`src/rtl/accu_job_scheduler.sv`:
```
// Job scheduler for the stream accumulator: queues job lengths pushed by the
// register logic and runs them one at a time on the accumulator, with a
// per-job timeout guard, completion pulses, a completed-job count and sticky errors.
module accu_job_scheduler #(
  parameter int unsigned QDEPTH  = 4,
  parameter int unsigned LEN_W   = 32,
  parameter int unsigned TIMEOUT = 65536
) (
  input  logic                       sys_clk,
  input  logic                       sys_rst_n,
  input  logic                       cmd_valid,
  output logic                       cmd_ready,
  input  logic [LEN_W-1:0]           cmd_length,
  input  logic                       abort,
  output logic                       accu_en,
  output logic [LEN_W-1:0]           accu_length,
  input  logic                       accu_finished,
  output logic                       job_done,
  output logic [15:0]                job_count,
  output logic                       busy,
  output logic [$clog2(QDEPTH):0]    q_level,
  output logic                       err_timeout,
  output logic                       err_zero_len
);

  localparam int unsigned PW = $clog2(QDEPTH);
  localparam int unsigned LW = PW + 1;
  localparam int unsigned TW = $clog2(TIMEOUT + 1);

  typedef enum logic [2:0] {StIdle, StAck, StRun, StGap, StErr} state_e;

  state_e            state_q, state_d;
  logic [LEN_W-1:0]  mem_q [QDEPTH];
  logic [PW-1:0]     rd_ptr_q, wr_ptr_q;
  logic [LW-1:0]     level_q;
  logic [TW-1:0]     tmr_q;
  logic [LEN_W-1:0]  length_q;
  logic [15:0]       count_q;
  logic              err_to_q, err_zl_q;
  logic              push, store, pop, timeout_hit;

  // Zero-length pushes are accepted (ready honoured) but never stored.
  assign push        = cmd_valid && cmd_ready && !abort;
  assign store       = push && (cmd_length != '0);
  assign pop         = (state_q == StIdle) && (level_q != '0) && !abort;
  // Last permitted cycle of ACK+RUN; leaving it unfinished is a timeout.
  assign timeout_hit = (tmr_q == TW'(TIMEOUT - 1));

  // State register
  always_ff @(posedge sys_clk or negedge sys_rst_n) begin
    if (!sys_rst_n) state_q <= StIdle;
    else            state_q <= state_d;
  end

  // Next-state logic; abort overrides everything
  always_comb begin
    state_d = state_q;
    if (abort) begin
      state_d = StIdle;
    end else begin
      unique case (state_q)
        StIdle: if (level_q != '0) state_d = StAck;
        StAck: begin
          if (timeout_hit)         state_d = StErr;
          else if (!accu_finished) state_d = StRun;
        end
        StRun: begin
          // A finish on the final permitted cycle still counts as success
          if (accu_finished)       state_d = StGap;
          else if (timeout_hit)    state_d = StErr;
        end
        StGap:   state_d = StIdle;
        StErr:   state_d = StErr;
        default: state_d = StIdle;
      endcase
    end
  end

  // Outputs decoded from state and queue occupancy
  always_comb begin
    accu_en      = (state_q == StAck) || (state_q == StRun);
    job_done     = (state_q == StGap);
    cmd_ready    = (level_q != LW'(QDEPTH)) && (state_q != StErr);
    busy         = (state_q != StIdle) || (level_q != '0);
    accu_length  = length_q;
    job_count    = count_q;
    q_level      = level_q;
    err_timeout  = err_to_q;
    err_zero_len = err_zl_q;
  end

  // Queue storage; no reset needed, occupancy is tracked by the pointers
  always_ff @(posedge sys_clk) begin
    if (store) mem_q[wr_ptr_q] <= cmd_length;
  end

  // Queue pointers, job latch, timeout counter, job count and sticky errors
  always_ff @(posedge sys_clk or negedge sys_rst_n) begin
    if (!sys_rst_n) begin
      rd_ptr_q <= '0;
      wr_ptr_q <= '0;
      level_q  <= '0;
      tmr_q    <= '0;
      length_q <= '0;
      count_q  <= '0;
      err_to_q <= 1'b0;
      err_zl_q <= 1'b0;
    end else if (abort) begin
      rd_ptr_q <= '0;
      wr_ptr_q <= '0;
      level_q  <= '0;
      tmr_q    <= '0;
      count_q  <= '0;
      err_to_q <= 1'b0;
      err_zl_q <= 1'b0;
    end else begin
      if (store) wr_ptr_q <= wr_ptr_q + 1'b1;
      if (pop) begin
        rd_ptr_q <= rd_ptr_q + 1'b1;
        length_q <= mem_q[rd_ptr_q];
      end
      if (store && !pop)      level_q <= level_q + 1'b1;
      else if (!store && pop) level_q <= level_q - 1'b1;

      if (pop)                                               tmr_q <= '0;
      else if ((state_q == StAck) || (state_q == StRun))     tmr_q <= tmr_q + 1'b1;

      if (push && (cmd_length == '0))                        err_zl_q <= 1'b1;
      if ((state_q == StRun) && accu_finished)               count_q  <= count_q + 1'b1;
      if ((state_d == StErr) && (state_q != StErr))          err_to_q <= 1'b1;
    end
  end

endmodule

```
`config.mk`:
```
export PLATFORM = ihp-sg13g2
export DESIGN_NAME = accu_job_scheduler
export DESIGN_NICKNAME = d
export VERILOG_FILES = /design/src/rtl/accu_job_scheduler.sv
export SDC_FILE = /design/constraint.sdc
export NUM_CORES = 1
export LEC_CHECK = 0
export ABC_CLOCK_PERIOD_IN_PS = 2900
export BUFFER_PORTS_ARGS = -buffer_cell sg13g2_buf_2
export CAP_MARGIN = 20
export CORE_ASPECT_RATIO = 0.5
export CORE_MARGIN = 25
export CORE_UTILIZATION = 47
export CTS_BUF_LIST = sg13g2_buf_4
export DETAILED_ROUTE_END_ITERATION = 10
export PLACE_DENSITY = 0.78
export SYNTH_ARGS = -nofsm -noshare
export SYNTH_HDL_FRONTEND = slang
export SYNTH_SLANG_ARGS = --single-unit
```
`constraint.sdc`:
```
create_clock -name sys_clk -period 2.9 [get_ports sys_clk]
set_clock_uncertainty 0.2 [all_clocks]
set_input_delay 0.29 -clock sys_clk [delete_from_list [all_inputs] [get_ports sys_clk]]
set_output_delay 0.29 -clock sys_clk [all_outputs]
set_load 0.02 [all_outputs]
```
After elaboration in Yosys (flattened, before gate mapping)

Memory sizes are Yosys's and may differ from the RTL's. A register that Yosys moved wholly into a read port is not among the register bits.
Index checks and enable logic that the tools add are counted.

Input port bits: 37
Memories kept: 1
Word-level logic and storage cells: 79
Output and inout bits: 57
Bits in writable memories: 128
Register bits: 45

Memories:

| name  | depth | width | rd ports | clocked after memory_dff | write ports | line | RTL |
|---|---|---|---|---|---|---|---|
| mem_q | 4     | 32    | 1        | 1                        | 1           | 33   | `logic [LEN_W-1:0] mem_q [QDEPTH];` |

Reductions and logical operators: 30
Bitwise logic cells: 1
Muxes and demuxes: 25
Add/subtract/negate cells: 6
Eq/ne operators: 8

Operators with widths:

| cell                                                                | number |
|---|---|
| 17-bit 2-to-1 mux                                                   | 3 |
| 32-bit logical NOT                                                  | 1 |
| 16-bit 2-to-1 mux                                                   | 2 |
| 32-bit nonzero test                                                 | 1 |
| 3-bit 2-to-1 mux                                                    | 9 |
| 17-bit by 1-bit adder with 17-bit output (second input constant)    | 1 |
| 17-bit by 16-bit == test with 1-bit output (second input constant)  | 1 |
| 16-bit by 1-bit adder with 16-bit output (second input constant)    | 1 |
| 3-bit one-hot mux with 4 select lines                               | 1 |
| 3-bit nonzero test                                                  | 4 |
| 1-bit logical AND                                                   | 11 |
| 2-bit nonzero test                                                  | 5 |
| 2-bit 2-to-1 mux                                                    | 4 |
| 3-bit by 2-bit == test with 1-bit output (second input constant)    | 2 |
| 3-bit == test (second input constant)                               | 2 |
| 1-bit 2-to-1 mux                                                    | 6 |
| 3-bit != test (second input constant)                               | 2 |
| 2-bit by 1-bit adder with 2-bit output (second input constant)      | 2 |
| 1-bit logical NOT                                                   | 4 |
| 3-bit by 1-bit adder with 3-bit output (second input constant)      | 1 |
| 3-bit by 1-bit == test with 1-bit output (second input constant)    | 1 |
| 3-bit logical NOT                                                   | 1 |
| 3-bit by 1-bit subtractor with 3-bit output (second input constant) | 1 |
| 1-bit logical OR                                                    | 2 |
| other kinds (2)                                                     | 2 |

Logic depth before layout (Yosys ltp)

Gate-level depths: netlist (run 1).

Depth after elaboration: 10
Gate-level depth with buffers: 9
Mapped depth without buffers: 5

Worst setup path before layout (run 1)

Ideal clock, no wire load.

Path type: register to register
Start: reg level_q[1], in the netlist q_level[1]
End: mem mem_q[3][10]
Clock period less this slack: 1.673 ns
Library setup time: 0.122 ns
Path slack: 1.227 ns
Cell stages (with the launch flop): 9
Arrival: 1.352 ns
Required time: 2.578 ns
Path buffers: 3
Cell sequence: dfrbpq_1 -> buf_8 -> nor2_1 -> a221oi_1 -> o21ai_1 -> buf_4 -> nor4_2 -> buf_8 -> mux2_1

Longest elaborated chain between the ends: 7

Ends and longest elaborated chain:

| what                                   | line | RTL |
|---|---|---|
| start, declared                        | 35   | `logic [LW-1:0] level_q;` |
| start signal, assigned                 | 122  | `if (store && !pop) level_q <= level_q + 1'b1;` |
| start signal, assigned                 | 123  | `else if (!store && pop) level_q <= level_q - 1'b1;` |
| 3-bit != test                          | 83   | `cmd_ready = (level_q != LW'(QDEPTH)) && (state_q != StErr);` |
| 1-bit logical AND                      | 83   |  |
| 1-bit logical AND (2 in series)        | 43   | `assign push = cmd_valid && cmd_ready && !abort;` |
| 1-bit logical AND                      | 44   | `assign store = push && (cmd_length != '0);` |
| 1-bit 2-to-1 mux                       | 94   | `if (store) mem_q[wr_ptr_q] <= cmd_length;` |
| 1-bit 2-to-1 mux (implied by the code) | 94   |  |
| end, declared                          | 33   |  |

Every way passes these cells.

Worst setup path after layout (run 1)

Start: in cmd_length[26]
End: mem mem_q[0][12]

Longest elaborated chain between the ends: 4

Ends and longest elaborated chain:

| what                                   | line | RTL |
|---|---|---|
| start, declared                        | 13   | `input logic [LEN_W-1:0] cmd_length,` |
| 32-bit nonzero test                    | 44   |  |
| 1-bit logical AND                      | 44   |  |
| 1-bit 2-to-1 mux                       | 94   |  |
| 1-bit 2-to-1 mux (implied by the code) | 94   |  |

Every way passes these cells.

==> results of run 1 <==
[cell type report]
cell class	count	area, µm²	area share
clock inverters	9	52.6	0.00268
clock buffers	41	595	0.0303
tie cells	128	929	0.0474
multi-input cells	377	6070	0.309
repair buffers	192	1890	0.0964
flip-flops and latches	205	10000	0.512
inverters	7	38.1	0.00194
[worst max path at each step]
stage | start | end | slack, ps | cells past startpoint
2_1_floorplan | q_level[1]$_DFFE_PN0P_ | mem_q[3][10]$_DFFE_PP_ | 1230 | 8
5_1_grt | cmd_length[26] | mem_q[0][15]$_DFFE_PP_ | 370 | 8
3_3_place_gp | cmd_length[26] | mem_q[0][15]$_DFFE_PP_ | 550 | 7
4_1_cts | cmd_length[16] | mem_q[0][12]$_DFFE_PP_ | 480 | 8
3_5_place_dp | cmd_length[16] | mem_q[0][9]$_DFFE_PP_ | 480 | 7
6_report | cmd_length[26] | mem_q[0][12]$_DFFE_PP_ | 490 | 8
[through the flow]
stage	total power, µW	worst slack [ps]	instance area [µm²]	hold WS [ps]	util
after floorplan	5950	1230	17600	98.6	-
after global placement	6350	549	18400	77.4	0.538
after detailed placement	6400	478	18400	90.0	0.538
after CTS	7580	483	19600	15.2	0.574
after global routing	7830	372	19600	2.87	0.574
final	7540	486	19600	33.2	0.574
[kinds of logic (layout without fill, tap and decap cells)]
family / after synthesis / after routing / synth area share
compound gates: 20 / 20 / 0.0121
xor+xnor: 36 / 36 / 0.0313
buf+inv: 49 / 249 / 0.0338
flops: 205 / 205 / 0.602
mux: 194 / 194 / 0.249
other cells: 1 / 128 / 0.000435
simple gates: 127 / 127 / 0.0710
[critical path, cell delays in order]
cell           delay (ps)
dlygate4sd3_1         370
buf_2                 110
nor4_1                350
nand4_1               230
o21ai_1               340
or4_1                 270
buf_1                 280
mux2_1                220
[metal layers]
metal / wire (µm) / vias to the layer above
Metal2: 16500 / 2642
Metal3: 11900 / 61
Metal4: 331 / 0
Metal5: 0 / -
Metal1: - / 2999
[cells in the final DEF (no fill, tap or decap), drive strengths merged, types with 8 or more instances in the layout]
master,count
xor2,23
dfrbpq,205
nand4,10
buf,198
dlygate4sd3,35
o21ai,8
nor2,46
nand2,14
inv,16
tiehi,128
xnor2,13
nor4,14
mux4,32
nand3,11
mux2,162
[power by group through the flow]
stage               logic (µW)  registers [µW]  clock network [µW]
global placement          1200            5140                   0
detailed placement        1230            5170                   0
finish                    1250            5110                1180
global route              1350            5170                1310
CTS                       1270            5120                1190
floorplan                  761            5190                   0
[flip-flops by register name, summed over array words and instances (netlist names)]
signal,count
accu_length,32
err_timeout,1
err_zero_len,1
job_count,16
mem_q,128
q_level,3
rd_ptr_q,2
state_q,3
tmr_q,17
wr_ptr_q,2
==> results.yml, run 1 <==
hold_path:
  hp-start: "cmd_valid"
  whs_path_depth: 5
  whs_endpoint: "err_zero_len$_DFFE_PN0P_"
  hp-class: "in -> reg"
global_route:
  grt_first_pass_wirelength_mm: 45.1
  grt_usage: 0.0654
  antenna_found_initial: 0
  grt_use_metal3: 0.102
  busiest_layer: "Metal2"
  grt_use_metal2: 0.166
  overflow: 0
  grt_max_degree: 9
  use_metal4: 0
  first_global_vias: 6283
timing:
  rsz0062_at_grt: "false"
  setup_violations: 0
  min_period_over_period: 0.832
  slew_viol_final: 0
  fin_crit_ps: 2410
  worst_slew_pin_slew_ps: 646
  clock.fmax_mhz: 414
  hold_violations: 0
  maxSlewHeadroom: 0.742
  tns_ps: 0
  drv_fanout: 0
drt:
  wl_mm: 28.7
  drtIter0Drc: 250
  firstDrtPassIters: 4
  ant_nets: 0
  drc: 0
  wl_per_cell_um: 29.9
  vias: 5702
  via_per_inst: 5.95
clock_tree:
  hold_buffers: 35
  cts_root_buf: "buf_4"
  clk_pin_slew_worst_paths_ps: 50
  clock_latency_ps: 360
  numCtsBuffers: 41
  clock-sinks: 205
  clockBufferDepth: 3
  cts_tree: "done"
  postCtsResizedCells: 0
  post-cts-setup-buffer-count: 0
  htree_levels: 3
place:
  numPlacedInstances: 874
  globalplace.congestion: 0.458
  place_hpwl_mm: 21.8
  io_buffers: 93
cells_and_area:
  diodes: 0
  nFillCells: 1693
  syn2layout_area_growth_pct: 17.6
  final_layout_size_suffix_gt1_frac: 0.151
  fin_cells: 959
  nNetsFinal: 989
power_and_ir_drop:
  powerDensity_nw_per_um2: 384
  leakagePower_uw: 1.04
  p_switching_uw: 1420
  p_sw_frac: 0.189
  power_frac_seq: 0.678
  p_int_uw: 6110
  pwr-share-comb: 0.166
  pwr-share-clk: 0.156
  peakVddDrop_v: 0.00431
critical_path:
  cp_max_fo: 8
  ff2ff_setup_slack_ps: 590
  endpoint_kind: "flip-flop"
  arrival_ps: 2460
  path_class: "in -> reg"
  cp.required_ps: 2940
  worst_r2r_startpoint: "state_q[0]$_DFF_PN0_"
  r2r_cells: 6
  start_kind: "primary input"
  regToRegEndpoint: "mem_q[2][7]$_DFFE_PP_"
outcome:
  outcome: "completed"
yosys:
  yosysMostFrequentCell: "dfrbpq_1"
  synth_seq_cells: 205
  ys.warnings.count: 1
  syn_inst: 632
  ys_seq_area_frac: 0.602
  synth_common_cells: "205 x dfrbpq_1, 162 x mux2_1, 45 x nor2_1, 32 x mux4_1, 23 x xor2_1"
  syn-cell-area_um2: 16700
  synth_cell_types: 34
  yosysTopAreaCell: "dfrbpq_1"
  avgSynthCellArea_um2: 26.4
  synth_area_leaders: "dfrbpq_1 60%, mux2_1 18%, mux4_1 7.3%"
  ys.flop_type: "dfrbpq_1"
  synth_top_area_frac: 0.602
floorplanning:
  dieArea_um2: 58000
  nWellTaps: 0
  initial_core_util: 0.488
  core_region_area_um2: 34200
  rows: 34
  pin_count: 94
  die_h_um: 183
  die_w_um: 316
flow_run:
  cap_violations: 0
(Power assumes the default switching activity.)
==> run 2: changes to the inputs <==
--- a/config.mk
+++ b/config.mk
@@ -5,7 +5,8 @@
 export SDC_FILE = /design/constraint.sdc
 export NUM_CORES = 1
 export LEC_CHECK = 0
-export ABC_CLOCK_PERIOD_IN_PS = 2900
+export ABC_AREA = 1
+export ABC_CLOCK_PERIOD_IN_PS = 2300
 export BUFFER_PORTS_ARGS = -buffer_cell sg13g2_buf_2
 export CAP_MARGIN = 20
 export CORE_ASPECT_RATIO = 0.5
==> constraint.sdc (replaced) <==
create_clock -name sys_clk -period 2.3 [get_ports sys_clk]
set_clock_uncertainty 0.2 [all_clocks]
set_input_delay 0.23 -clock sys_clk [delete_from_list [all_inputs] [get_ports sys_clk]]
set_output_delay 0.23 -clock sys_clk [all_outputs]
set_load 0.02 [all_outputs]
==> results.yml, run 2 <==
yosys:
  yosysTopAreaCell: "dfrbpq_1"
  syn_inst: 1007
  synth_cell_types: 27
  synth_area_leaders: "dfrbpq_1 59%, o21ai_1 13%, nand2_1 6.6%"
  ys.warnings.count: 1
  synth_seq_cells: 205
  ys_seq_area_frac: 0.594
  synth_common_cells: "236 x o21ai_1, 205 x dfrbpq_1, 153 x nand2_1, 104 x inv_1, 79 x nor2_1"
  avgSynthCellArea_um2: 16.8
  syn-cell-area_um2: 16900
  synth_top_area_frac: 0.594
  ys.flop_type: "dfrbpq_1"
  yosysMostFrequentCell: "o21ai_1"
drt:
  wl_mm: 32.5
  wl_metal3_mm: 13.7
  via_per_inst: 5.62
  wl_metal4_um: 826
  drtIter0Drc: 377
  wl_per_cell_um: 23.7
  drc: 0
  ant_nets: 0
  drt-metal2-wl_mm: 18.0
  firstDrtPassIters: 4
  vias: 7702
floorplanning:
  rows: 35
  pin_count: 94
  die_w_um: 318
  core_region_area_um2: 35400
  initial_core_util: 0.478
  nWellTaps: 0
  dieArea_um2: 58600
  die_h_um: 184
cells_and_area:
  syn2layout_area_growth_pct: 20.2
  largest_reg_flops: 128
  diodes: 0
  fin_cells: 1371
  final_common_cell: "o21ai_1"
  final_layout_size_suffix_gt1_frac: 0.126
  design_area_um2: 20300
  layout_common_cells: "236 x o21ai_1, 205 x dfrbpq_1, 153 x nand2_1"
  regMostFlops: "mem_q"
  nNetsFinal: 1392
clock_tree:
  clockBufferDepth: 3
  cts_root_buf: "buf_4"
  clock-sinks: 205
  numCtsBuffers: 41
  clk_pin_slew_worst_paths_ps: 50
  clock_latency_ps: 360
  htree_levels: 3
  cts_tree: "done"
critical_path:
  cp.required_ps: 2320
  path_class: "in -> reg"
  start_kind: "primary input"
  r2r_cells: 10
  regToRegEndpoint: "mem_q[3][27]$_DFFE_PP_"
  ff2ff_setup_slack_ps: 270
  cp_max_fo: 7
  worst_r2r_startpoint: "q_level[1]$_DFFE_PN0P_"
  arrival_ps: 2180
  endpoint_kind: "flip-flop"
power_and_ir_drop:
  peakVddDrop_v: 0.0129
  p_int_uw: 8370
  leakagePower_uw: 1.05
  p_sw_frac: 0.254
  power_frac_seq: 0.625
  pwr-share-clk: 0.135
  powerDensity_nw_per_um2: 552
  pwr-share-comb: 0.239
  p_switching_uw: 2840
global_route:
  grt_usage: 0.0715
  antenna_found_initial: 0
  first_global_vias: 7845
  overflow: 0
  grt_max_degree: 9
  grt_first_pass_wirelength_mm: 51.2
timing:
  setup_violations: 0
  hold_violations: 0
  hold_ws_ps: 94.8
  drv_fanout: 0
  slew_viol_final: 0
  clock.fmax_mhz: 462
  worst_slew_pin_slew_ps: 395
  tns_ps: 0
  min_period_over_period: 0.941
  rsz0062_at_grt: "false"
  fin_crit_ps: 2160
  layout_setup_ws_ps: 136
  maxSlewHeadroom: 0.843
hold_path:
  hp-class: "reg -> reg"
  hp-start: "mem_q[2][0]$_DFFE_PP_"
  whs_endpoint: "mem_q[2][0]$_DFFE_PP_"
  whs_path_depth: 2
place:
  place_hpwl_mm: 25.2
  post-place-ws_ps: 106
  numPlacedInstances: 1276
  io_buffers: 93
  place_area_um2: 19000
  globalplace.congestion: 0.470
flow_run:
  cap_violations: 0
outcome:
  outcome: "completed"
==> run 2: cell types whose count changed after synthesis, moves of 12 or more <==
cell	delta
mux2_1	-130
inv_1	+97
nand2_1	+139
xor2_1	-23
buf_8	-12
xnor2_1	-13
nor2_1	+34
buf_4	+14
nor3_1	+26
a21oi_1	+39
o21ai_1	+228
mux4_1	-32
==> run 2: logic make-up after synthesis <==
| kind of cell | synth area share |
|---|---|
| other cells | 0.000429 |
| buf+inv | 0.0683 |
| simple gates | 0.149 |
| flops | 0.594 |
| mux | 0.0343 |
| compound gates | 0.154 |
==> run 2: through the flow <==
stage | util | total power, µW
finish | 0.575 | 11200
global route | 0.575 | 11800
CTS | 0.573 | 11300
detailed placement | 0.537 | 9720
global placement | 0.537 | 9600
floorplan | - | 8760
==> run 2: timing repair <==
item	4_1_cts	5_1_grt
setup endpoints to repair	0	21
resized for setup	0	4
hold endpoints to repair	146	0
setup buffers	0	0
hold buffers	36	0
==> run 2: worst max-delay path by stage <==
stage | to | from | slack, ps | depth (start not counted)
2_1_floorplan | mem_q[1][10]$_DFFE_PP_ | q_level[0]$_DFFE_PN0P_ | 610 | 11
3_3_place_gp | mem_q[2][5]$_DFFE_PP_ | cmd_length[23] | 170 | 12
3_5_place_dp | mem_q[2][31]$_DFFE_PP_ | cmd_length[23] | 110 | 12
4_1_cts | mem_q[2][31]$_DFFE_PP_ | cmd_length[23] | 100 | 13
5_1_grt | mem_q[2][25]$_DFFE_PP_ | cmd_length[8] | 20 | 13
6_report | mem_q[2][31]$_DFFE_PP_ | cmd_length[8] | 140 | 13
==> run 2: final cells by class <==
cell class | count | area, µm²
multi-input cells | 635 | 5750
flip-flops and latches | 205 | 10000
fillers | 1875 | 15000
tie cells | 128 | 929
inverters | 108 | 599
clock buffers | 41 | 595
clock inverters | 18 | 107
repair buffers | 236 | 2300
==> run 2: power by group through the flow <==
stage | sequential (µW) | clock, µW | combinational, µW
global route | 7100 | 1680 | 3000
floorplan | 7100 | 0 | 1650
CTS | 7020 | 1540 | 2690
global placement | 7040 | 0 | 2560
finish | 7010 | 1520 | 2690
detailed placement | 7080 | 0 | 2640
==> run 2: metal layers <==
layer,vias to the layer above,GRT usage,share of wire
Metal3,180,0.112,0.42
Metal5,-,0,0
Metal2,3451,0.182,0.55
Metal1,4071,-,-
Metal4,0,0.000737,0.025
==> run 2: worst max-delay path, stage by stage <==
cell and delay, ps:
dlygate4sd3_1 370, buf_2 90, nor4_1 320, nand4_1 190
nor2_1 140, nor2b_1 110, nand2_1 80, inv_1 80
nand3_1 90, buf_1 170, buf_1 170, nand2_1 80
o21ai_1 50
==> run 3: changes to the inputs <==
--- a/config.mk
+++ b/config.mk
@@ -14,7 +14,7 @@
 export CORE_UTILIZATION = 47
 export CTS_BUF_LIST = sg13g2_buf_4
 export DETAILED_ROUTE_END_ITERATION = 10
-export PLACE_DENSITY = 0.78
+export PLACE_DENSITY_LB_ADDON = 0.25
 export SYNTH_ARGS = -nofsm -noshare
 export SYNTH_HDL_FRONTEND = slang
 export SYNTH_SLANG_ARGS = --single-unit
==> results.yml, run 3 (same netlist as run 2, synthesis figures left out) <==
drt:
  wl_per_cell_um: 23.7
  drc: 0
  drtIter0Drc: 351
  firstDrtPassIters: 4
  vias: 7557
  wl_mm: 32.3
  ant_nets: 0
  via_per_inst: 5.54
cells_and_area:
  diodes: 0
  layout_common_cells: "236 x o21ai_1, 205 x dfrbpq_1, 153 x nand2_1"
  largest_reg_flops: 128
  syn2layout_area_growth_pct: 19.8
  final_layout_size_suffix_gt1_frac: 0.122
  regMostFlops: "mem_q"
  fin_util: 0.573
  final_common_cell: "o21ai_1"
  nNetsFinal: 1388
critical_path:
  slowest_delay_ps: 360
  cp.required_ps: 2320
  r2r_cells: 10
  cp_slowest_cell: "dlygate4sd3_1"
  cp_num_buf_inv: 5
  start_kind: "primary input"
  cp.depth: 13
  critical_path.cell_chain: "dlygate4sd3_1, buf_2, nor4_1, nand4_1, nor2_1, nor2b_1, nand2_1, inv_1, nand3_1, buf_1, buf_2, nand2_1, o21ai_1"
  path_class: "in -> reg"
  cp_top_family: "simple AND/OR/NAND/NOR gates"
  endpoint_kind: "flip-flop"
  cp_max_fo: 8
  arrival_ps: 2140
global_route:
  busiest_layer: "Metal2"
  grt_first_pass_wirelength_mm: 51.0
  overflow: 0
  grt_use_metal3: 0.120
  antenna_found_initial: 0
  first_global_vias: 7731
  grt_max_degree: 9
  grt_use_metal2: 0.170
  use_metal4: 0
  grt_usage: 0.0713
clock_tree:
  clock-sinks: 205
  post-cts-setup-buffer-count: 0
  htree_levels: 3
  cts_root_buf: "buf_4"
  clock_latency_ps: 360
  cts_tree: "done"
  clk_pin_slew_worst_paths_ps: 50
  clockBufferDepth: 3
  numCtsBuffers: 41
place:
  io_buffers: 93
  globalplace.congestion: 0.494
  place_hpwl_mm: 25.0
floorplanning:
  dieArea_um2: 58600
  rows: 35
  pin_count: 94
  core_region_area_um2: 35400
  die_h_um: 184
  die_w_um: 318
  nWellTaps: 0
  initial_core_util: 0.478
flow_run:
  cap_violations: 0
timing:
  worst_slew_pin_slew_ps: 389
  drv_fanout: 0
  tns_ps: 0
  rsz0062_at_grt: "false"
  maxSlewHeadroom: 0.845
  hold_violations: 0
  min_period_over_period: 0.923
  slew_viol_final: 0
  fin_crit_ps: 2120
  setup_violations: 0
  clock.fmax_mhz: 471
power_and_ir_drop:
  leakagePower_uw: 1.04
  p_sw_frac: 0.252
  powerDensity_nw_per_um2: 552
  peakVddDrop_v: 0.00796
  pwr-share-clk: 0.135
  p_switching_uw: 2820
  p_int_uw: 8360
  power_frac_seq: 0.627
  pwr-share-comb: 0.238
outcome:
  outcome: "completed"
hold_path:
  whs_path_depth: 5
  hp-class: "in -> reg"
run 3: cell types whose count changed in the layout (fill, tap and decap cells not counted), sizes merged:
cell	previous run	this run
buf	241	237
inv	126	123
run 3: what timing repair did:
action | CTS | global route
hold buffers | 36 | 0
resized for setup | 0 | 2
endpoints found under the hold margin | 137 | 0
setup endpoints to repair | 0 | 23
run 3: final timing paths:
kind	from	slack (ps)	to
hold reg to reg	tmr_q[15]$_DFFE_PN0P_	90	tmr_q[15]$_DFFE_PN0P_
min in group asynchronous	sys_rst_n	290	job_count[7]$_DFFE_PN0P_
setup / recovery	cmd_length[11]	180	mem_q[1][3]$_DFFE_PP_
setup reg to reg	state_q[0]$_DFF_PN0_	260	mem_q[3][6]$_DFFE_PP_
hold / removal	cmd_valid	70	wr_ptr_q[0]$_DFFE_PN0P_
max in group asynchronous	sys_rst_n	1040	accu_length[11]$_DFFE_PN0P_
run 3: area by class of cell:
class	count	area, µm²
fillers	1923	15100
multi-input cells	635	5720
repair buffers	232	2270
clock inverters	15	88.9
inverters	108	599
tie cells	128	929
clock buffers	41	595
flip-flops and latches	205	10000
run 3: metrics by stage:
step	hold slack, ps	total power, µW	cells	setup WS [ps]	instance area [µm²]
2_1_floorplan	61.4	8760	1134	612	17800
3_3_place_gp	71.8	9620	1272	167	19000
3_5_place_dp	79.4	9710	1272	130	19000
4_1_cts	58.4	11200	1364	127	20200
5_1_grt	69.4	11800	1364	32.3	20300
6_report	72.4	11200	1364	178	20300
run 3: power groups by stage:
stage | clock [µW] | sequential (µW) | combinational, µW
after detailed placement | 0 | 7080 | 2630
after global placement | 0 | 7050 | 2560
after floorplan | 0 | 7100 | 1650
after global routing | 1680 | 7100 | 2990
final | 1510 | 7010 | 2660
after CTS | 1540 | 7020 | 2680
run 3: layer usage:
layer / wire (µm) / share of wire
Metal5: 0 / 0
Metal4: 619 / 0.019
Metal3: 14700 / 0.46
Metal2: 16900 / 0.52
run 3: worst reg2reg max path, delay by kind of cell (launching register included):
family	cells	stage delay [ps]
flip-flops	1	240
AO/OA/AOI/OAI	2	250
buffers and inverters	3	410
AND/OR/NAND/NOR	5	810
